The PDK used here is IHP SG13G2 with a modified .lib file: the timing, capacitance and power values were changed, while the .lef, .gds and wire RC files are unchanged. All results below are for the modified .lib, and differ from what the original PDK gives.

### src/rtl/fetch_unit_pkg.sv
// fetch_unit_pkg: definitions shared by the instruction-fetch stage.
//   fetch_state_t    - fetch FSM states (REQ: request on the bus, HOLD: buffer full)
//   PC_INIT_DEFAULT  - default first fetch address after reset
//   NOP_INST         - addi x0,x0,0, the buffer contents after reset
//   IBUS_DATA_W      - width of the instruction bus response data
//   INST_BYTES       - size of one instruction word in bytes
package fetch_unit_pkg;

    typedef enum logic {
        REQ  = 1'b0,
        HOLD = 1'b1
    } fetch_state_t;

    localparam logic [63:0] PC_INIT_DEFAULT = 64'h0000_0000_8000_0000;
    localparam logic [31:0] NOP_INST        = 32'h0000_0013;
    localparam int          IBUS_DATA_W     = 32;
    localparam int          INST_BYTES      = 4;

endpackage

### src/rtl/fetch_unit_inst_buffer.sv
// fetch_unit_inst_buffer: one-entry holding register for a fetched instruction.
// Ports:
//   clk, reset          - clock, synchronous active-high reset
//   load                - capture load_inst/load_pc and mark the entry valid
//   pop                 - decode consumed the entry; mark it empty
//   flush               - discard the entry (redirect); wins over load and pop
//   load_inst, load_pc  - incoming instruction word and its address
//   valid, inst, pc     - current entry
import fetch_unit_pkg::*;

module fetch_unit_inst_buffer #(
    parameter int XLEN = 64
) (
    input  logic                   clk,
    input  logic                   reset,
    input  logic                   load,
    input  logic                   pop,
    input  logic                   flush,
    input  logic [IBUS_DATA_W-1:0] load_inst,
    input  logic [XLEN-1:0]        load_pc,
    output logic                   valid,
    output logic [IBUS_DATA_W-1:0] inst,
    output logic [XLEN-1:0]        pc
);

    // inst/pc are left untouched on flush and pop: only valid qualifies them,
    // and keeping them frozen gives stable outputs under back-pressure.
    always_ff @(posedge clk) begin
        if (reset) begin
            // NOTE: registers take non-blocking (<=) assignments so every flop
            // samples its inputs from before the edge, independent of order.
            valid <= 1'b0;
            inst  <= NOP_INST;
            pc    <= '0;
        end else if (flush) begin
            valid <= 1'b0;
        end else if (load) begin
            // A load may coincide with a pop of the old entry; the new one wins.
            valid <= 1'b1;
            inst  <= load_inst;
            pc    <= load_pc;
        end else if (pop) begin
            valid <= 1'b0;
        end
    end

endmodule

### src/rtl/fetch_unit.sv
// fetch_unit: instruction-fetch stage. Owns the PC, issues one word fetch at a
// time on the instruction bus, buffers the returned word for one entry and hands
// it to decode over a valid/ready handshake. Execute can redirect the PC.
// Ports:
//   clk, reset                       - clock, synchronous active-high reset
//   ibus_req_valid, ibus_req_addr    - fetch request (held until data_ok)
//   ibus_resp_addr_ok                - address accepted (informational)
//   ibus_resp_data_ok, ibus_resp_data- response strobe and instruction word
//   inst_valid, inst_ready           - handshake towards decode
//   inst, inst_pc                    - instruction word and its address
//   redirect_valid, redirect_pc      - PC change from execute (bits [1:0] ignored)
import fetch_unit_pkg::*;

module fetch_unit #(
    parameter int              XLEN    = 64,
    parameter logic [XLEN-1:0] PC_INIT = XLEN'(PC_INIT_DEFAULT)
) (
    input  logic                   clk,
    input  logic                   reset,
    output logic                   ibus_req_valid,
    output logic [XLEN-1:0]        ibus_req_addr,
    input  logic                   ibus_resp_addr_ok,
    input  logic                   ibus_resp_data_ok,
    input  logic [IBUS_DATA_W-1:0] ibus_resp_data,
    output logic                   inst_valid,
    input  logic                   inst_ready,
    output logic [IBUS_DATA_W-1:0] inst,
    output logic [XLEN-1:0]        inst_pc,
    input  logic                   redirect_valid,
    input  logic [XLEN-1:0]        redirect_pc
);

    fetch_state_t    state, state_next;
    logic [XLEN-1:0] pc, pc_next;
    logic            kill, kill_next;
    logic [XLEN-1:0] kill_addr;  // address of the in-flight request that was killed
    logic            resp_fire;
    logic            buf_load;
    logic            buf_pop;
    logic            unused_inputs;

    assign unused_inputs = ^{ibus_resp_addr_ok, redirect_pc[1:0]};

    // In REQ with the buffer still full (the previous load saw inst_ready),
    // the request waits until the buffer drains so a response can never land
    // on an unconsumed instruction. Once raised it stays up: the buffer is
    // empty from the next cycle on until this request's own response.
    assign ibus_req_valid = !reset && (state == REQ) && (!inst_valid || inst_ready);
    // A killed request keeps its original address on the bus while pc already
    // holds the redirect target.
    assign ibus_req_addr  = kill ? kill_addr : pc;

    assign resp_fire = ibus_req_valid && ibus_resp_data_ok;
    assign buf_load  = resp_fire && !kill && !redirect_valid;
    assign buf_pop   = inst_valid && inst_ready;

    always_comb begin
        // NOTE: every output of this block gets a default first, so no path
        // leaves it unassigned and no latch is inferred.
        state_next = state;
        pc_next    = pc;
        kill_next  = kill;
        if (redirect_valid) begin
            state_next = REQ;
            pc_next    = {redirect_pc[XLEN-1:2], 2'b00};
            // Only a request that does not end this cycle is still in flight.
            kill_next  = ibus_req_valid && !ibus_resp_data_ok;
        end else if (resp_fire) begin
            if (kill) begin
                kill_next = 1'b0;
            end else begin
                pc_next    = pc + XLEN'(INST_BYTES);
                state_next = inst_ready ? REQ : HOLD;
            end
        end else if (state == HOLD && buf_pop) begin
            state_next = REQ;
        end
    end

    always_ff @(posedge clk) begin
        if (reset) begin
            state     <= REQ;
            pc        <= PC_INIT;
            kill      <= 1'b0;
            kill_addr <= '0;
        end else begin
            state <= state_next;
            pc    <= pc_next;
            kill  <= kill_next;
            // While not killed, the outstanding address is pc; freeze it on kill.
            if (!kill) begin
                kill_addr <= pc;
            end
        end
    end

    fetch_unit_inst_buffer #(
        .XLEN (XLEN)
    ) u_inst_buffer (
        .clk       (clk),
        .reset     (reset),
        .load      (buf_load),
        .pop       (buf_pop),
        .flush     (redirect_valid),
        .load_inst (ibus_resp_data),
        .load_pc   (pc),
        .valid     (inst_valid),
        .inst      (inst),
        .pc        (inst_pc)
    );

endmodule

### config.mk
export PLATFORM = ihp-sg13g2
export DESIGN_NAME = fetch_unit
export DESIGN_NICKNAME = d
export VERILOG_FILES = /design/src/rtl/fetch_unit_pkg.sv /design/src/rtl/fetch_unit_inst_buffer.sv /design/src/rtl/fetch_unit.sv
export SDC_FILE = /design/constraint.sdc
export NUM_CORES = 1
export LEC_CHECK = 0
export ABC_AREA = 1
export BUFFER_PORTS_ARGS = -buffer_cell sg13g2_buf_1
export CAP_MARGIN = 25
export CORE_MARGIN = 24
export CORE_UTILIZATION = 40
export CTS_CLUSTER_SIZE = 6
export DETAILED_ROUTE_END_ITERATION = 7
export LIB_FILES = /design/modified/sg13g2_stdcell_typ_1p20V_25C.lib
export PLACE_DENSITY = 0.62
export RECOVER_POWER = 25
export SKIP_CTS_REPAIR_TIMING = 1
export SLEW_MARGIN = 20
export SYNTH_ARGS = -nofsm -noshare
export SYNTH_HDL_FRONTEND = slang
export SYNTH_SLANG_ARGS = --single-unit
### constraint.sdc
create_clock -name clk -period 6.84 [get_ports clk]
set_input_delay 1.368 -clock clk [delete_from_list [all_inputs] [get_ports clk]]
set_output_delay 1.368 -clock clk [all_outputs]
set_load 0.01 [all_outputs]
### ihp-sg13g2_excerpts/config.mk
# Some lines of ihp-sg13g2/config.mk
# The design's config.mk overrides what is set with ?=.
export DONT_USE_CELLS += \
sg13g2_lgcp_1 \
sg13g2_sighold \
sg13g2_slgcp_1 \
sg13g2_dfrbp_2
export MIN_ROUTING_LAYER    ?= Metal2
export MAX_ROUTING_LAYER    ?= Metal5
### ihp-sg13g2_excerpts/tech.lef
# Some lines of ihp-sg13g2/lef/sg13g2_tech.lef
LAYER Metal2
  TYPE ROUTING ;
  DIRECTION VERTICAL ;
  PITCH 0.48 ;
  WIDTH 0.20 ;
END Metal2
LAYER Metal3
  TYPE ROUTING ;
  DIRECTION HORIZONTAL ;
  PITCH 0.42 ;
  WIDTH 0.20 ;
END Metal3
LAYER Metal4
  TYPE ROUTING ;
  DIRECTION VERTICAL ;
  PITCH 0.48 ;
  WIDTH 0.20 ;
END Metal4
LAYER Metal5
  TYPE ROUTING ;
  DIRECTION HORIZONTAL ;
  PITCH 0.42 ;
  WIDTH 0.20 ;
END Metal5
# Some lines of ihp-sg13g2/lef/sg13g2_stdcell.lef
SITE CoreSite
  CLASS CORE ;
  SIZE 0.48 BY 3.78 ;
END CoreSite
### ihp-sg13g2_excerpts/setRC.tcl
# Some lines of ihp-sg13g2/setRC.tcl
# Resistance in kohm and capacitance in pF, per um of wire. Final timing uses extracted values instead.
set_layer_rc -layer Metal2 -resistance 2.53519E-03 -capacitance 1.69121E-04
set_layer_rc -layer Metal3 -resistance 1.54329E-03 -capacitance 1.82832E-04
set_layer_rc -layer Metal4 -resistance 6.31424E-04 -capacitance 1.66454E-04
set_layer_rc -layer Metal5 -resistance 6.84051E-04 -capacitance 8.57431E-05
set_wire_rc -signal -resistance 2.07259E-03 -capacitance 1.73072E-04
set_wire_rc -clock -resistance 2.48603E-03 -capacitance 1.44812E-04
### ihp-sg13g2_excerpts/modified/cells.lib
/* modified .lib: these are not the original PDK's values */
/* An excerpt, not the whole library; the values are the modified ones that the flow read. It holds,
   for a selection of cell families, the type with the most total area after synthesis of run 1.
   Some cells of the worst setup path after layout of run 1 are included. Delay tables are given for
   some arcs of that path, cut to the rows and columns near its slews and loads. Further tables are
   examples, with their first few index points only. Everything else is left out. */
/* /design/modified/sg13g2_stdcell_typ_1p20V_25C.lib (modified) */
library (sg13g2_stdcell_typ_1p20V_25C) {
  delay_model : table_lookup;
  capacitive_load_unit (1,pf);
  leakage_power_unit : "1pW";
  time_unit : "1ns";
  voltage_unit : "1V";
  input_threshold_pct_fall : 50;
  input_threshold_pct_rise : 50;
  nom_voltage : 1.2;
  output_threshold_pct_fall : 50;
  output_threshold_pct_rise : 50;
  slew_lower_threshold_pct_fall : 20;
  slew_lower_threshold_pct_rise : 20;
  slew_upper_threshold_pct_fall : 80;
  slew_upper_threshold_pct_rise : 80;
  power_lut_template (POWER_7x7ds1) {
    variable_1 : input_transition_time;
    variable_2 : total_output_net_capacitance;
  }
  lu_table_template (TIMING_DELAY_7x7ds1) {
    variable_1 : input_net_transition;
    variable_2 : total_output_net_capacitance;
  }
  power_lut_template (passive_POWER_7x1ds1) {
    variable_1 : input_transition_time;
  }
  cell (sg13g2_a21oi_1) {
    area : 9.072;
    cell_leakage_power : 184.308;
    pin (Y) {
      direction : "output";
      function : "!((A1*A2)+B1)";
      internal_power () {
        related_pin : "B1";
        rise_power (POWER_7x7ds1) {
          index_1 ("0.0186, 0.0966, 0.174");
          index_2 ("0.001, 0.0234");
          values ( \
            "0.00257959, 0.00309428", \
            "0.00251122, 0.00280801", \
            "0.00268836, 0.00271996" \
          );
        }
      }
    }
    pin (A1) {
      direction : "input";
      capacitance : 0.00301392;
    }
    pin (A2) {
      direction : "input";
      capacitance : 0.00304949;
    }
    pin (B1) {
      direction : "input";
      capacitance : 0.00287829;
    }
  }
  cell (sg13g2_a21oi_2) {
    area : 14.5152;
    pin (Y) {
      direction : "output";
      function : "!((A1*A2)+B1)";
      timing () {
        related_pin : "A1";
        timing_sense : negative_unate;
        timing_type : combinational;
        cell_rise (TIMING_DELAY_7x7ds1) {
          index_1 ("0.0186, 0.0966");
          index_2 ("0.001, 0.0468");
          values ( \
            "0.0618993, 0.258854", \
            "0.097582, 0.305795" \
          );
        }
      }
    }
    pin (A1) {
      direction : "input";
      capacitance : 0.00581304;
    }
    pin (A2) {
      direction : "input";
      capacitance : 0.00608028;
    }
    pin (B1) {
      direction : "input";
      capacitance : 0.00564011;
    }
  }
  cell (sg13g2_and2_1) {
    area : 9.072;
    cell_leakage_power : 232.561;
    pin (X) {
      direction : "output";
      function : "(A*B)";
      timing () {
        related_pin : "A";
        timing_sense : positive_unate;
        timing_type : combinational;
        cell_rise (TIMING_DELAY_7x7ds1) {
          index_1 ("0.0186, 0.0966");
          index_2 ("0.001, 0.0234");
          values ( \
            "0.0848608, 0.172905", \
            "0.126064, 0.215354" \
          );
        }
      }
    }
    pin (A) {
      direction : "input";
      capacitance : 0.00272054;
    }
    pin (B) {
      direction : "input";
      capacitance : 0.00271365;
    }
  }
  cell (sg13g2_buf_1) {
    area : 7.2576;
    cell_leakage_power : 195.261;
    pin (X) {
      direction : "output";
      function : "A";
      timing () {
        related_pin : "A";
        timing_sense : positive_unate;
        timing_type : combinational;
        cell_rise (TIMING_DELAY_7x7ds1) {
          index_1 ("0.0186, 0.0966");
          index_2 ("0.001, 0.0234, 0.039");
          values ( \
            "0.0511919, 0.118774, 0.163658", \
            "0.0854635, 0.153705, 0.198661" \
          );
        }
      }
    }
    pin (A) {
      direction : "input";
      capacitance : 0.00226339;
    }
  }
  cell (sg13g2_dfrbpq_1) {
    area : 48.9888;
    cell_leakage_power : 832.141;
    pin (Q) {
      direction : "output";
      function : "IQ";
      timing () {
        related_pin : "CLK";
        timing_sense : non_unate;
        timing_type : rising_edge;
        cell_rise (TIMING_DELAY_7x7ds1) {
          index_1 ("0.0186, 0.0966");
          index_2 ("0.0234, 0.039");
          values ( \
            "0.203832, 0.243682", \
            "0.238926, 0.278883" \
          );
        }
      }
    }
    pin (CLK) {
      direction : "input";
      capacitance : 0.00409913;
      internal_power () {
        rise_power (passive_POWER_7x1ds1) {
          index_1 ("0.0186, 0.0966, 0.174");
          values ( \
            "0.0123724, 0.0119398, 0.0119693" \
          );
        }
      }
    }
    pin (D) {
      direction : "input";
      capacitance : 0.00210104;
    }
    pin (RESET_B) {
      direction : "input";
      capacitance : 0.00752826;
    }
    ff (IQ,IQN) {
      clear : "RESET_B'";
      clocked_on : "CLK";
      next_state : "D";
    }
  }
  cell (sg13g2_inv_1) {
    area : 5.4432;
    cell_leakage_power : 118.446;
    pin (Y) {
      direction : "output";
      function : "!(A)";
      timing () {
        related_pin : "A";
        timing_sense : negative_unate;
        timing_type : combinational;
        cell_rise (TIMING_DELAY_7x7ds1) {
          index_1 ("0.0186, 0.0966, 0.174");
          index_2 ("0.001, 0.0234");
          values ( \
            "0.0310527, 0.128194", \
            "0.0601484, 0.192342", \
            "0.0746835, 0.243155" \
          );
        }
      }
    }
    pin (A) {
      direction : "input";
      capacitance : 0.00318287;
    }
  }
  cell (sg13g2_nand2_1) {
    area : 7.2576;
    cell_leakage_power : 101.557;
    pin (Y) {
      direction : "output";
      function : "!(A*B)";
      timing () {
        related_pin : "A";
        timing_sense : negative_unate;
        timing_type : combinational;
        cell_rise (TIMING_DELAY_7x7ds1) {
          index_1 ("0.0966, 0.174, 0.3294");
          index_2 ("0.001, 0.0234, 0.039");
          values ( \
            "0.0533208, 0.158006, 0.212635", \
            "0.0660987, 0.199236, 0.260389", \
            "0.0821486, 0.263136, 0.339913" \
          );
        }
        cell_fall (TIMING_DELAY_7x7ds1) {
          index_1 ("0.0186, 0.0966");
          index_2 ("0.001, 0.0234");
          values ( \
            "0.0367821, 0.151453", \
            "0.0645761, 0.202031" \
          );
        }
      }
      internal_power () {
        related_pin : "B";
        rise_power (POWER_7x7ds1) {
          index_1 ("0.0186, 0.0966");
          index_2 ("0.001, 0.0234, 0.039");
          values ( \
            "0.00184142, 0.0019807, 0.0019574", \
            "0.00169741, 0.0018522, 0.0018571" \
          );
        }
      }
    }
    pin (A) {
      direction : "input";
      capacitance : 0.0040403;
    }
    pin (B) {
      direction : "input";
      capacitance : 0.00416937;
    }
  }
  cell (sg13g2_nand2_2) {
    area : 10.8864;
    pin (Y) {
      direction : "output";
      function : "!(A*B)";
      timing () {
        related_pin : "A";
        timing_sense : negative_unate;
        timing_type : combinational;
        cell_rise (TIMING_DELAY_7x7ds1) {
          index_1 ("0.0186, 0.0966");
          index_2 ("0.001, 0.0468, 0.078");
          values ( \
            "0.0249427, 0.105766, 0.158681", \
            "0.0475457, 0.157809, 0.212561" \
          );
        }
        cell_fall (TIMING_DELAY_7x7ds1) {
          index_1 ("0.0186, 0.0966");
          index_2 ("0.001, 0.0468");
          values ( \
            "0.033866, 0.156754", \
            "0.0593703, 0.20726" \
          );
        }
      }
    }
    pin (A) {
      direction : "input";
      capacitance : 0.00782827;
    }
    pin (B) {
      direction : "input";
      capacitance : 0.00799838;
    }
  }
  cell (sg13g2_nor2_1) {
    area : 7.2576;
    cell_leakage_power : 91.2159;
    pin (Y) {
      direction : "output";
      function : "!(A+B)";
    }
    pin (A) {
      direction : "input";
      capacitance : 0.00337515;
    }
    pin (B) {
      direction : "input";
      capacitance : 0.00324016;
    }
  }
  cell (sg13g2_nor3_2) {
    area : 16.3296;
    pin (Y) {
      direction : "output";
      function : "!(A+B+C)";
      timing () {
        related_pin : "C";
        timing_sense : negative_unate;
        timing_type : combinational;
        cell_rise (TIMING_DELAY_7x7ds1) {
          index_1 ("0.174, 0.3294, 0.6408");
          index_2 ("0.001, 0.0468");
          values ( \
            "0.118983, 0.445096", \
            "0.146811, 0.529387", \
            "0.187025, 0.667269" \
          );
        }
      }
    }
    pin (A) {
      direction : "input";
      capacitance : 0.00639326;
    }
    pin (B) {
      direction : "input";
      capacitance : 0.0063845;
    }
    pin (C) {
      direction : "input";
      capacitance : 0.00618475;
    }
  }
  cell (sg13g2_o21ai_1) {
    area : 9.072;
    cell_leakage_power : 169.698;
    pin (Y) {
      direction : "output";
      function : "!((A1+A2)*B1)";
      timing () {
        related_pin : "A1";
        timing_sense : negative_unate;
        timing_type : combinational;
        cell_rise (TIMING_DELAY_7x7ds1) {
          index_1 ("0.0186, 0.0966");
          index_2 ("0.001, 0.0234");
          values ( \
            "0.0808782, 0.270589", \
            "0.115371, 0.309799" \
          );
        }
      }
    }
    pin (A1) {
      direction : "input";
      capacitance : 0.00495618;
    }
    pin (A2) {
      direction : "input";
      capacitance : 0.00491068;
    }
    pin (B1) {
      direction : "input";
      capacitance : 0.00471816;
    }
  }
  cell (sg13g2_tiehi) {
    area : 7.2576;
    cell_leakage_power : 94.0671;
    pin (L_HI) {
      direction : "output";
      function : "1";
    }
  }
  cell (sg13g2_xnor2_1) {
    area : 14.5152;
    cell_leakage_power : 323.313;
    pin (Y) {
      direction : "output";
      function : "!(A^B)";
      timing () {
        related_pin : "A";
        timing_sense : non_unate;
        timing_type : combinational;
        cell_rise (TIMING_DELAY_7x7ds1) {
          index_1 ("0.0186, 0.0966");
          index_2 ("0.001, 0.0234");
          values ( \
            "0.0750666, 0.257253", \
            "0.113074, 0.301645" \
          );
        }
      }
    }
    pin (A) {
      direction : "input";
      capacitance : 0.0075332;
    }
    pin (B) {
      direction : "input";
      capacitance : 0.00681834;
    }
  }
}
The following results are with the modified .lib, not the original.
# Word level (Yosys, flattened, before mapping)
# Cells that the tools add are included.
[op_classes] n_addsub=1 n_eq_ne=2 muxes=12 bitwise=3 n_reduce_logical=22
[op_table] cell="$mux 64" count=4
[op_table] cell="$add 64x3->64 const B" count=1
[op_table] cell="$logic_and 1x1->1" count=8
[op_table] cell="$mux 1" count=8
[op_table] cell="$reduce_and 2->1" count=4
[op_table] cell="$reduce_bool 2->1" count=3
[op_table] cell="$logic_not 1->1" count=5
[op_table] cell="$ne 2x2->1 const B" count=2
[op_table] cell="$not 1->1" count=3
[op_table] cell="$reduce_or 2->1" count=1
[op_table] cell="$logic_or 1x1->1" count=1
[word_totals] regBits=227 input_bits=102 wordCells=48

# Depth between registers and ports, before layout
# Gate-level depths: netlist of run 1.
[logic_depth] ltp_word=7 depth_mapped=18 depth_no_buf=17

# Cells and area by module
# Synthesis of run 1 repeated with hierarchy kept, for this count alone.
[hier_totals] hier_cells=1603 hier_area_um2=22369.6
[modules_own_cells] module="fetch_unit" instances=1 cells_per_inst=992 area_each_um2=13402.9
[modules_own_cells] module="fetch_unit_inst_buffer" instances=1 cells_per_inst=611 area_each_um2=8966.8

# Worst setup path after synthesis of run 1
# OpenSTA, ideal clock, no wires.
[synth_timing] path_kind="register -> register" start="register pc[3]" end="register pc[63]" setup_time_ns=0.117 arrival_ns=3.578 required_time_ns=6.723 path_slack_ns=3.145 stages_incl_launch_ff=18 cell_sequence="dfrbpq_1 buf_8 nand3_1 nor3_2 nand4_1 nor3_2 nand4_1 nor3_2 nand4_1 nor3_2 nand4_1 nor3_2 nand3_1 nand2_1 nand2_1 nand2_2 nand2_2 a21oi_2"
[synth_between] elab_chain_len=4
[synth_lines] element="start: declaration" line="fetch_unit.sv:34" source="logic [XLEN-1:0] pc, pc_next;"
[synth_lines] element="start signal: assignment" line="fetch_unit.sv:88" source="pc <= pc_next;"
[synth_lines] element="$add 64x3->64" line="fetch_unit.sv:72" source="pc_next = pc + XLEN'(INST_BYTES);"
[synth_lines] element="$mux 64" line="fetch_unit.sv:69" source="if (kill) begin"
[synth_lines] element="$mux 64" line="fetch_unit.sv:68" source="end else if (resp_fire) begin"
[synth_lines] element="$mux 64" line="fetch_unit.sv:63" source="if (redirect_valid) begin"
# No other way between the ends. The select of a mux whose other input is x is not followed.
# A chain may end at the register's enable or synchronous reset.

# Worst setup path in the final report of run 1
[layout_timing] start="register pc[2]" end="register pc[63]"
# The elaborated chain is that of the path after synthesis.

# Use of the excerpt's cells after synthesis of run 1
[synth_cells_by_type] cell="dfrbpq_1" count=223 total_area_um2=10924.5
[synth_cells_by_type] cell="nand2_1" count=312 total_area_um2=2264.4
[synth_cells_by_type] cell="a21oi_1" count=218 total_area_um2=1977.7
[synth_cells_by_type] cell="o21ai_1" count=130 total_area_um2=1179.4
[synth_cells_by_type] cell="inv_1" count=177 total_area_um2=963.4
[synth_cells_by_type] cell="buf_1" count=89 total_area_um2=645.9
[synth_cells_by_type] cell="nor2_1" count=81 total_area_um2=587.9
[synth_cells_by_type] cell="xnor2_1" count=11 total_area_um2=159.7
[synth_cells_by_type] cell="nor3_2" count=5 total_area_um2=81.6
[synth_cells_by_type] cell="nand2_2" count=4 total_area_um2=43.5
[synth_cells_by_type] cell="and2_1" count=2 total_area_um2=18.1
[synth_cells_by_type] cell="a21oi_2" count=1 total_area_um2=14.5
[synth_cells_by_type] cell="tiehi" count=1 total_area_um2=7.3
[synth_cells_by_type] cell="types not in the excerpt (19)" count=154 total_area_um2=1776.2
[synth_cells_by_type] cell="total" count=1408 total_area_um2=20644.2

# Cell delays on the worst setup path of the routed design of run 1
# Loads are pin plus wire capacitance. Wire resistance can move a delay away from a plain table lookup.
[layout_path_start] path_kind="register -> register" launch_clk_at_ns=0.3158
[layout_arcs] cell="dfrbpq_1" pins="CLK -> Q" edge_in_out="rise -> rise" wire_delay_in_ns=0.0000 input_transition_ns=0.0270 output_load_pF=0.0322 cell_delay_ns=0.2297
[layout_arcs] cell="nand3_1" pins="A -> Y" edge_in_out="rise -> fall" wire_delay_in_ns=0.0005 input_transition_ns=0.1251 output_load_pF=0.0257 cell_delay_ns=0.2973
[layout_arcs] cell="nor3_2" pins="C -> Y" edge_in_out="fall -> rise" wire_delay_in_ns=0.0003 input_transition_ns=0.2831 output_load_pF=0.0214 cell_delay_ns=0.3013
[layout_arcs] cell="nand4_1" pins="A -> Y" edge_in_out="rise -> fall" wire_delay_in_ns=0.0003 input_transition_ns=0.2765 output_load_pF=0.0254 cell_delay_ns=0.4372
[layout_arcs] cell="nor3_2" pins="C -> Y" edge_in_out="fall -> rise" wire_delay_in_ns=0.0004 input_transition_ns=0.3948 output_load_pF=0.0328 cell_delay_ns=0.4343
[layout_arcs] cell="nand4_1" pins="A -> Y" edge_in_out="rise -> fall" wire_delay_in_ns=0.0009 input_transition_ns=0.4044 output_load_pF=0.0226 cell_delay_ns=0.4589
[layout_arcs] cell="nor3_2" pins="C -> Y" edge_in_out="fall -> rise" wire_delay_in_ns=0.0003 input_transition_ns=0.4037 output_load_pF=0.0301 cell_delay_ns=0.4140
[layout_arcs] cell="nand4_1" pins="A -> Y" edge_in_out="rise -> fall" wire_delay_in_ns=0.0009 input_transition_ns=0.3820 output_load_pF=0.0254 cell_delay_ns=0.4828
[layout_arcs] cell="nor3_2" pins="C -> Y" edge_in_out="fall -> rise" wire_delay_in_ns=0.0006 input_transition_ns=0.4180 output_load_pF=0.0192 cell_delay_ns=0.3215
[layout_arcs] cell="nand4_1" pins="A -> Y" edge_in_out="rise -> fall" wire_delay_in_ns=0.0002 input_transition_ns=0.2855 output_load_pF=0.0336 cell_delay_ns=0.5238
[layout_arcs] cell="nor3_2" pins="C -> Y" edge_in_out="fall -> rise" wire_delay_in_ns=0.0010 input_transition_ns=0.4968 output_load_pF=0.0316 cell_delay_ns=0.4586
[layout_arcs] cell="nand3_1" pins="A -> Y" edge_in_out="rise -> fall" wire_delay_in_ns=0.0006 input_transition_ns=0.4198 output_load_pF=0.0083 cell_delay_ns=0.2310
[layout_arcs] cell="nand2_1" pins="A -> Y" edge_in_out="fall -> rise" wire_delay_in_ns=0.0000 input_transition_ns=0.1876 output_load_pF=0.0047 cell_delay_ns=0.0901
[layout_arcs] cell="nand2_1" pins="A -> Y" edge_in_out="rise -> fall" wire_delay_in_ns=0.0000 input_transition_ns=0.0713 output_load_pF=0.0082 cell_delay_ns=0.0976
[layout_arcs] cell="nand2_2" pins="A -> Y" edge_in_out="fall -> rise" wire_delay_in_ns=0.0000 input_transition_ns=0.0789 output_load_pF=0.0092 cell_delay_ns=0.0610
[layout_arcs] cell="nand2_2" pins="A -> Y" edge_in_out="rise -> fall" wire_delay_in_ns=0.0001 input_transition_ns=0.0650 output_load_pF=0.0067 cell_delay_ns=0.0663
[layout_arcs] cell="a21oi_2" pins="A1 -> Y" edge_in_out="fall -> rise" wire_delay_in_ns=0.0000 input_transition_ns=0.0599 output_load_pF=0.0030 cell_delay_ns=0.0896
[layout_path_end] arrival_ns=5.3172 required_time_ns=7.0453 path_slack_ns=1.7281

The following results are with the modified .lib, not the original.
==> results.sh, run 1 <==
export IMPL_status="finished, final reports clean"
export IMPL_cts_root_buf="buf_8"
export IMPL_nWellTaps=0
export IMPL_grt_max_degree=9
export IMPL_slew_violations=0
export IMPL_arrival_ns=5.32
export IMPL_rrSetupSlack_ns=1.73
export IMPL_ys_ff_latch=223
export IMPL_grt_usage=0.0851
export IMPL_fin_util=0.514
export IMPL_drv_cap=0
export IMPL_vias=10500
export IMPL_first_iter_violations=501
export IMPL_viasPerCell=5.39
export IMPL_die_w_um=275
export IMPL_cpMostUsedCell="nor3_2"
export IMPL_yosys_area_top_type="dfrbpq_1"
export IMPL_place_gp_congestion=0.577
export IMPL_io_pins=264
export IMPL_cts_sinks=223
export IMPL_critPathRequiredTime_ns=7.05
export IMPL_worstMarginPinSlew_ns=0.529
export IMPL_ys_types=32
export IMPL_finalHoldViolations=0
export IMPL_first_pass_iters=5
export IMPL_syn_inst=1408
export IMPL_synth_top_area_frac=0.529
export IMPL_drc=0
export IMPL_power_density_nw_per_um2=149
export IMPL_syn_area_um2=20600
export IMPL_grt_pass1_vias=10700
export IMPL_grt_pass1_wl_mm=75.5
export IMPL_crit_chain="nand3_1 -> nor3_2 -> nand4_1 -> nor3_2 -> nand4_1 -> nor3_2 -> nand4_1 -> nor3_2 -> nand4_1 -> nor3_2 -> nand3_1 -> nand2_1 -> nand2_1 -> nand2_2 -> nand2_2 -> a21oi_2"
export IMPL_synth_most_common_cell="nand2_1"
export IMPL_fin_setup_tns_ns=0
export IMPL_cpPeakStageDelay_ns=0.52
export IMPL_timing_rr_start="pc[2]"
export IMPL_drive_gt1_frac=0.0380
export IMPL_wl_per_cell_um=25.6
export IMPL_clkSlewWorstSetupHoldPaths_ns=0.03
export IMPL_finClkSkew_ns=0.0156
export IMPL_timing_rr_end="pc[63]"
export IMPL_route_metal4_wl_mm=1.35
export IMPL_hp_start="kill_addr[0]"
export IMPL_start_kind="flip-flop"
export IMPL_hold_path_class="flip-flop to flip-flop"
export IMPL_drv_fanout=0
export IMPL_relSlewSlack=0.789
export IMPL_whs_path_depth=2
export IMPL_clk_latency_ns=0.32
export IMPL_numCtsBuffers=47
export IMPL_ys_warn_count=1
export IMPL_start_util=0.408
export IMPL_synthToLayoutAreaGrowth_pct=26.2
export IMPL_metal3_length_mm=23.3
export IMPL_finalSetupViolations=0
export IMPL_rr_worst_depth=16
export IMPL_die_area_um2=75700
export IMPL_cp_top_family="simple AND/OR/NAND/NOR gates"
export IMPL_cp_max_fo=6
export IMPL_max_freq_mhz=196
export IMPL_hpwl_mm=40.3
export IMPL_fin_crit_ns=5.11
export IMPL_min_to="kill_addr[0]"
export IMPL_rsz0062_at_grt="no"
export IMPL_cts_tree="built"
export IMPL_htree_levels=3
export IMPL_peakVddDrop_uv=3460
export IMPL_wirelength_metal2_mm=25.1
export IMPL_overflow=0
export IMPL_ys_top_cells_by_count="312 x nand2_1, 223 x dfrbpq_1, 218 x a21oi_1"
export IMPL_cts_buffer_depth=3
export IMPL_cp_slowest_cell="nand4_1"
export IMPL_port_buffers=258
export IMPL_crit_buf_inv=0
export IMPL_grt_antenna_before_repair=0
export IMPL_leakage_nw=2660
export IMPL_routed_wl_mm=49.8
export IMPL_synthFlopType="dfrbpq_1"
export IMPL_antenna_cells=0
export IMPL_fp_row_count=59
export IMPL_antenna_left=0
export IMPL_ys_seq_area_frac=0.529
export IMPL_yosys_top_cells_area="dfrbpq_1 53%, nand2_1 11%, a21oi_1 9.6%"
export IMPL_core_um2=50600
export IMPL_die_h_um=275
export IMPL_syn_avg_cell_area_um2=14.7
export IMPL_crit_type="flip-flop to flip-flop"
export IMPL_min_period_over_period=0.747
export IMPL_nets=2047
export IMPL_critPathCaptureType="flip-flop"
==> layout by cell type (no fill, tap or decap), drive strengths merged <==
master,instances
buf,419
nand2,316
dfrbpq,223
tiehi,223
a21oi,219
inv,184
o21ai,130
nor2,86
nand3,38
nor3,35
a221oi,18
nand4,17
xnor2,11
nor4,8
nand2b,4
nand3b,4
nor2b,3
a21o,2
and2,2
a22oi,2
tielo,2
and3,1
==> final cells by class <==
class                      instances  area (µm²)
fill                            3006       24600
clock buffer                      51        2090
timing repair buffer             368        2670
sequential                       223       10900
inverter                         184        1020
multi-input combinational        896        7720
tie                              225        1630
==> how the worst max path moves through the flow <==
stage | start | slack [ns] | to | cells after the start
3_5_place_dp | pc[2] | 1.87 | pc[63] | 16
2_1_floorplan | pc[3] | 3.14 | pc[63] | 17
6_report | pc[2] | 1.73 | pc[63] | 16
3_3_place_gp | pc[2] | 1.96 | pc[63] | 16
5_1_grt | pc[2] | 1.35 | pc[63] | 16
4_1_cts | pc[2] | 1.86 | pc[63] | 16
==> state kept, by name, summed over array words and instances (netlist names) <==
name / count
pc: 62
u_inst_buffer.inst: 32
kill_addr: 64
kill: 1
u_inst_buffer.pc: 62
u_inst_buffer.valid: 1
state: 1
==> where the power goes <==
part | internal (W) | switching [W] | total (W)
sequential | 0.00206 | 0.0000328 | 0.00209
combinational | 0.0000734 | 0.000166 | 0.000240
clock | 0.00103 | 0.000511 | 0.00154
==> per-stage QoR <==
| step | hold slack [ns] | setup WS, ns | instance area, µm² | total power [W] | std cells |
|---|---|---|---|---|---|
| after floorplan | 0.279 | 3.14 | 22300 | 0.00226 | 1631 |
| after global placement | 0.291 | 1.96 | 24000 | 0.00235 | 1896 |
| final | 0.307 | 1.73 | 26000 | 0.00387 | 1947 |
| after detailed placement | 0.304 | 1.87 | 24000 | 0.00235 | 1896 |
| after global routing | 0.342 | 1.35 | 26000 | 0.00398 | 1947 |
| after CTS | 0.312 | 1.86 | 26000 | 0.00389 | 1947 |
==> worst min-delay path, stage by stage (launching register included) <==
cell and delay (ns):
dfrbpq_1 0.15, nand2_1 0.06, nor2_1 0.06
==> metal layers <==
metal / GRT usage / share of wire
Metal2: 0.203 / 0.50
Metal3: 0.143 / 0.47
Metal4: 0.00124 / 0.027
Metal5: 0 / 0
==> cells by family (layout without fill, tap and decap cells) <==
group / after synthesis / count (layout) / synth area share
and+or+nand+nor: 514 / 514 / 0.197
AOI/OAI and AO/OA: 371 / 371 / 0.169
buffers and inverters: 287 / 603 / 0.0963
DFF: 223 / 223 / 0.529
xor gates and xnor gates: 11 / 11 / 0.00773
other: 2 / 225 / 0.000703
No activity file was read; power rests on OpenSTA's default activity.
==> run 2, diff against run 1 <==
==> constraint.sdc (replaced) <==
create_clock -name clk -period 5.35 [get_ports clk]
set_input_delay 1.07 -clock clk [delete_from_list [all_inputs] [get_ports clk]]
set_output_delay 1.07 -clock clk [all_outputs]
set_load 0.01 [all_outputs]
The following results are with the modified .lib, not the original.
==> run 2 against run 1 <==
Fmax increased by 11%. Critical endpoint is now pc[52]. Combinational power increased by 28%. Clock-buffer cell count stayed put. Die area is the same. Setup slack lost 0.99 ns. Utilization barely moved. Power is 28% higher. Critical path type unchanged. Via count fell by 1.0%.
==> results.sh, run 2 (synthesis results as in run 1) <==
export IMPL_status="finished, final reports clean"
export IMPL_cpPeakStageDelay_ns=0.46
export IMPL_p_int_w=0.00404
export IMPL_grt_antenna_before_repair=0
export IMPL_cts_tree="built"
export IMPL_fin_util=0.515
export IMPL_crit_type="flip-flop to flip-flop"
export IMPL_whs_path_depth=2
export IMPL_reg_largest_list="kill_addr x64, pc x62, u_inst_buffer.pc x62"
export IMPL_finalHoldViolations=0
export IMPL_rr_worst_depth=17
export IMPL_p_sw_w=0.000901
export IMPL_vias=10400
export IMPL_worstMarginPinSlew_ns=0.577
export IMPL_crit_buf_inv=0
export IMPL_die_w_um=275
export IMPL_viasPerCell=5.33
export IMPL_finClkSkew_ns=0.0131
export IMPL_first_pass_iters=4
export IMPL_first_iter_violations=432
export IMPL_max_freq_mhz=217
export IMPL_place_gp_congestion=0.578
export IMPL_finalSetupViolations=0
export IMPL_timing_rr_start="pc[2]"
export IMPL_core_um2=50600
export IMPL_drive_gt1_frac=0.0390
export IMPL_cts_buffer_depth=3
export IMPL_drv_cap=0
export IMPL_htree_levels=3
export IMPL_cts_root_buf="buf_8"
export IMPL_p_seq_frac=0.541
export IMPL_fin_setup_tns_ns=0
export IMPL_grt_pass1_wl_mm=75.6
export IMPL_min_period_over_period=0.863
export IMPL_cp_slowest_cell="nand4_1"
export IMPL_finalPower_w=0.00495
export IMPL_clk_latency_ns=0.32
export IMPL_cp_top_family="simple AND/OR/NAND/NOR gates"
export IMPL_critPathCaptureType="flip-flop"
export IMPL_final_common_cell="buf_1"
export IMPL_min_to="kill_addr[0]"
export IMPL_drc=0
export IMPL_largest_register_ffs=64
export IMPL_rrSetupSlack_ns=0.73
export IMPL_antenna_left=0
export IMPL_numCtsBuffers=47
export IMPL_die_h_um=275
export IMPL_grt_usage=0.0853
export IMPL_peakVddDrop_uv=2370
export IMPL_relSlewSlack=0.770
export IMPL_io_pins=264
export IMPL_clkSlewWorstSetupHoldPaths_ns=0.03
export IMPL_hpwl_mm=40.8
export IMPL_crit_chain="nand3_1 -> nor3_2 -> nand4_1 -> nor3_2 -> nand4_1 -> nor3_2 -> nand4_1 -> nor3_2 -> nand2_2 -> nor2_2 -> nand2_1 -> nor2_1 -> nand2_1 -> o21ai_1 -> nand3_1 -> nand2b_1 -> a21oi_1"
export IMPL_start_kind="flip-flop"
export IMPL_regMostFlops="kill_addr"
export IMPL_p_clk_frac=0.397
export IMPL_fp_row_count=59
export IMPL_timing_rr_end="pc[52]"
export IMPL_overflow=0
export IMPL_final_cell_mix="368 x buf_1, 312 x nand2_1, 223 x dfrbpq_1, 223 x tiehi, 218 x a21oi_1"
export IMPL_port_buffers=258
export IMPL_grt_pass1_vias=10800
export IMPL_critPathRequiredTime_ns=5.54
export IMPL_p_comb_frac=0.062
export IMPL_nWellTaps=0
export IMPL_hold_path_class="flip-flop to flip-flop"
export IMPL_fin_crit_ns=4.62
export IMPL_hp_start="kill_addr[0]"
export IMPL_slew_violations=0
export IMPL_arrival_ns=4.81
export IMPL_grt_max_degree=9
export IMPL_power_density_nw_per_um2=190
export IMPL_synthToLayoutAreaGrowth_pct=26.3
export IMPL_die_area_um2=75700
export IMPL_drv_fanout=0
export IMPL_start_util=0.408
export IMPL_wl_per_cell_um=25.6
export IMPL_antenna_cells=0
export IMPL_p_sw_frac=0.182
export IMPL_routed_wl_mm=49.8
export IMPL_cpMostUsedCell="nor3_2"
export IMPL_leakage_nw=2660
export IMPL_cts_sinks=223
export IMPL_rsz0062_at_grt="no"
export IMPL_cp_max_fo=6
export IMPL_nets=2049
[run 2: cell count changes in the layout (fill, tap and decap cells not counted), sizes merged]
cell | before | now
buf | 419 | 421
[run 2: worst reg2reg max path, stage delays in order, from the launching register on]
cell      delay (ns)
dfrbpq_1        0.23
nand3_1         0.29
nor3_2          0.27
nand4_1         0.42
nor3_2          0.28
nand4_1         0.43
nor3_2          0.39
nand4_1         0.46
nor3_2          0.32
nand2_2         0.18
nor2_2          0.18
nand2_1         0.21
nor2_1          0.20
nand2_1         0.17
o21ai_1         0.16
nand3_1         0.12
nand2b_1        0.09
a21oi_1         0.10
[run 2: power by group through the flow]
stage                     combinational, W  sequential (W)  clock, W
after floorplan                   0.000206         0.00269         0
after global placement            0.000305         0.00270         0
after detailed placement          0.000308         0.00270         0
after CTS                         0.000309         0.00268   0.00198
after global routing              0.000346         0.00268   0.00205
final                             0.000306         0.00268   0.00196
[run 2: worst max path at each step]
stage	start	to	slack [ns]	cells after the start
finish	pc[2]	pc[52]	0.73	17
floorplan	pc[3]	pc[63]	1.65	17
detailed placement	pc[2]	pc[63]	0.70	16
global placement	pc[2]	pc[63]	0.79	16
global route	pc[2]	pc[58]	0.22	16
CTS	pc[2]	pc[63]	0.71	16
[run 2: metal layers]
metal	up-vias	global-route usage	routed length, µm
Metal1	5604	-	-
Metal2	4644	0.201	25400
Metal3	144	0.145	23500
Metal4	0	0.000394	867
Metal5	-	0	0
[run 2: final cells by class]
type / count / area (µm²)
fill: 3003 / 24600
sequential: 223 / 10900
multi-input combinational: 896 / 7720
timing repair buffer: 370 / 2690
clock buffer: 51 / 2090
tie: 225 / 1630
inverter: 184 / 1020
[run 2: per-stage QoR]
step / worst slack (ns) / hold WS, ns / instances / instance area [µm²]
detailed placement: 0.697 / 0.305 / 1898 / 24000
CTS: 0.710 / 0.313 / 1949 / 26100
global placement: 0.794 / 0.293 / 1898 / 24000
global route: 0.216 / 0.336 / 1949 / 26100
finish: 0.734 / 0.307 / 1949 / 26100
floorplan: 1.65 / 0.279 / 1631 / 22300
==> run 3, diff against run 2 <==
--- a/config.mk
+++ b/config.mk
@@ -8,13 +8,15 @@
 export ABC_AREA = 1
 export BUFFER_PORTS_ARGS = -buffer_cell sg13g2_buf_1
 export CAP_MARGIN = 25
+export CELL_PAD_IN_SITES_DETAIL_PLACEMENT = 1
+export CELL_PAD_IN_SITES_GLOBAL_PLACEMENT = 2
 export CORE_MARGIN = 24
-export CORE_UTILIZATION = 40
+export CORE_UTILIZATION = 35
 export CTS_CLUSTER_SIZE = 6
 export DETAILED_ROUTE_END_ITERATION = 7
 export LIB_FILES = /design/modified/sg13g2_stdcell_typ_1p20V_25C.lib
-export PLACE_DENSITY = 0.62
-export RECOVER_POWER = 25
+export PLACE_DENSITY = 0.82
+export RECOVER_POWER = 50
 export SKIP_CTS_REPAIR_TIMING = 1
 export SLEW_MARGIN = 20
 export SYNTH_ARGS = -nofsm -noshare
The following results are with the modified .lib, not the original.
==> run 3 against run 2 <==
Design area increased by 0.18%. Critical path depth unchanged. Clock power about the same. Final cell count up 0.31%. Flip-flop and latch count unchanged. Largest cell class unchanged.
==> results.sh, run 3 (synthesis results as in run 1) <==
export IMPL_status="finished, final reports clean"
export IMPL_reg_largest_list="kill_addr x64, pc x62, u_inst_buffer.pc x62"
export IMPL_cts_root_buf="buf_8"
export IMPL_routed_wl_mm=54.6
export IMPL_peakVddDrop_uv=2690
export IMPL_nWellTaps=0
export IMPL_grt_usage=0.0846
export IMPL_die_w_um=291
export IMPL_critPathRequiredTime_ns=5.55
export IMPL_p_seq_frac=0.539
export IMPL_slew_violations=0
export IMPL_critPathCaptureType="flip-flop"
export IMPL_io_pins=264
export IMPL_place_gp_congestion=0.558
export IMPL_crit_type="flip-flop to flip-flop"
export IMPL_die_h_um=291
export IMPL_timing_rr_end="pc[63]"
export IMPL_final_common_cell="buf_1"
export IMPL_p_sw_w=0.000920
export IMPL_start_util=0.358
export IMPL_wl_per_cell_um=27.9
export IMPL_finalSetupViolations=0
export IMPL_finClkSkew_ns=0.00942
export IMPL_antenna_cells=0
export IMPL_first_pass_iters=4
export IMPL_finalPower_w=0.00497
export IMPL_first_iter_violations=495
export IMPL_leakage_nw=3080
export IMPL_whs_path_depth=2
export IMPL_fin_crit_ns=4.73
export IMPL_fp_row_count=63
export IMPL_hp_start="kill_addr[0]"
export IMPL_rsz0062_at_grt="no"
export IMPL_vias=10500
export IMPL_die_area_um2=84600
export IMPL_timing_rr_start="pc[2]"
export IMPL_htree_levels=3
export IMPL_max_freq_mhz=212
export IMPL_overflow=0
export IMPL_clkSlewWorstSetupHoldPaths_ns=0.03
export IMPL_worstMarginPinSlew_ns=0.630
export IMPL_finalHoldViolations=0
export IMPL_cp_max_fo=6
export IMPL_drv_fanout=0
export IMPL_relSlewSlack=0.749
export IMPL_cts_buffer_depth=3
export IMPL_nets=2055
export IMPL_hpwl_mm=44.6
export IMPL_p_clk_frac=0.398
export IMPL_grt_pass1_wl_mm=82.9
export IMPL_cts_tree="built"
export IMPL_p_int_w=0.00404
export IMPL_arrival_ns=4.92
export IMPL_clk_latency_ns=0.32
export IMPL_start_kind="flip-flop"
export IMPL_numCtsBuffers=47
export IMPL_hold_path_class="flip-flop to flip-flop"
export IMPL_drive_gt1_frac=0.0399
export IMPL_core_um2=57700
export IMPL_p_comb_frac=0.063
export IMPL_antenna_left=0
export IMPL_viasPerCell=5.36
export IMPL_power_density_nw_per_um2=190
export IMPL_regMostFlops="kill_addr"
export IMPL_grt_antenna_before_repair=0
export IMPL_whs_ns=0.306
export IMPL_cts_sinks=223
export IMPL_rrSetupSlack_ns=0.62
export IMPL_grt_pass1_vias=11400
export IMPL_p_sw_frac=0.185
export IMPL_rr_worst_depth=17
export IMPL_final_cell_mix="372 x buf_1, 312 x nand2_1, 223 x dfrbpq_1, 223 x tiehi, 218 x a21oi_1"
export IMPL_min_period_over_period=0.883
export IMPL_port_buffers=258
export IMPL_grt_max_degree=9
export IMPL_largest_register_ffs=64
export IMPL_synthToLayoutAreaGrowth_pct=26.5
export IMPL_drv_cap=0
export IMPL_min_to="kill_addr[0]"
export IMPL_fin_setup_tns_ns=0
export IMPL_drc=0
[run 3: worst max-delay path, stage by stage, from the launching register on]
cell,delay [ns]
dfrbpq_1,0.23
nand3_1,0.34
nor3_2,0.33
nand4_1,0.43
nor3_2,0.43
nand4_1,0.24
buf_2,0.14
nor3_2,0.25
nand4_1,0.44
nor3_2,0.32
nand4_1,0.38
nor3_2,0.42
nand3_1,0.24
nand2_1,0.09
nand2_1,0.10
nand2_2,0.06
nand2_2,0.07
a21oi_2,0.09
[run 3: worst max-delay path by stage]
stage               startpoint     end  depth (start not counted)
floorplan                pc[3]  pc[63]                         17
global placement         pc[2]  pc[63]                         16
detailed placement       pc[2]  pc[63]                         16
CTS                      pc[2]  pc[63]                         16
global route             pc[2]  pc[58]                         17
finish                   pc[2]  pc[63]                         17
[run 3: metal layers]
layer	vias up	wire length, µm	GRT usage
Metal1	5616	-	-
Metal2	4756	29000	0.206
Metal3	98	25000	0.139
Metal4	0	612	0
Metal5	-	0	0
[run 3: per-stage QoR]
step	instances	setup slack [ns]	utilization	instance area, µm²
floorplan	1631	1.65	-	22300
global placement	1902	0.505	0.416	24000
detailed placement	1902	0.276	0.416	24000
CTS	1953	0.291	0.452	26100
global route	1955	0.0770	0.452	26100
finish	1955	0.624	0.452	26100
[run 3: layout make-up]
class / count / area, µm²
clock buffers: 51 / 2090
tie cells: 225 / 1630
flip-flops and latches: 223 / 10900
repair buffers: 376 / 2740
multi-input cells: 896 / 7720
inverters: 184 / 1020
fillers: 4188 / 31600
[run 3: power groups by stage]
stage	clock [W]	combinational [W]	sequential, W
finish	0.00197	0.000314	0.00268
global route	0.00207	0.000358	0.00268
CTS	0.00200	0.000320	0.00268
detailed placement	0	0.000318	0.00270
global placement	0	0.000314	0.00270
floorplan	0	0.000206	0.00269
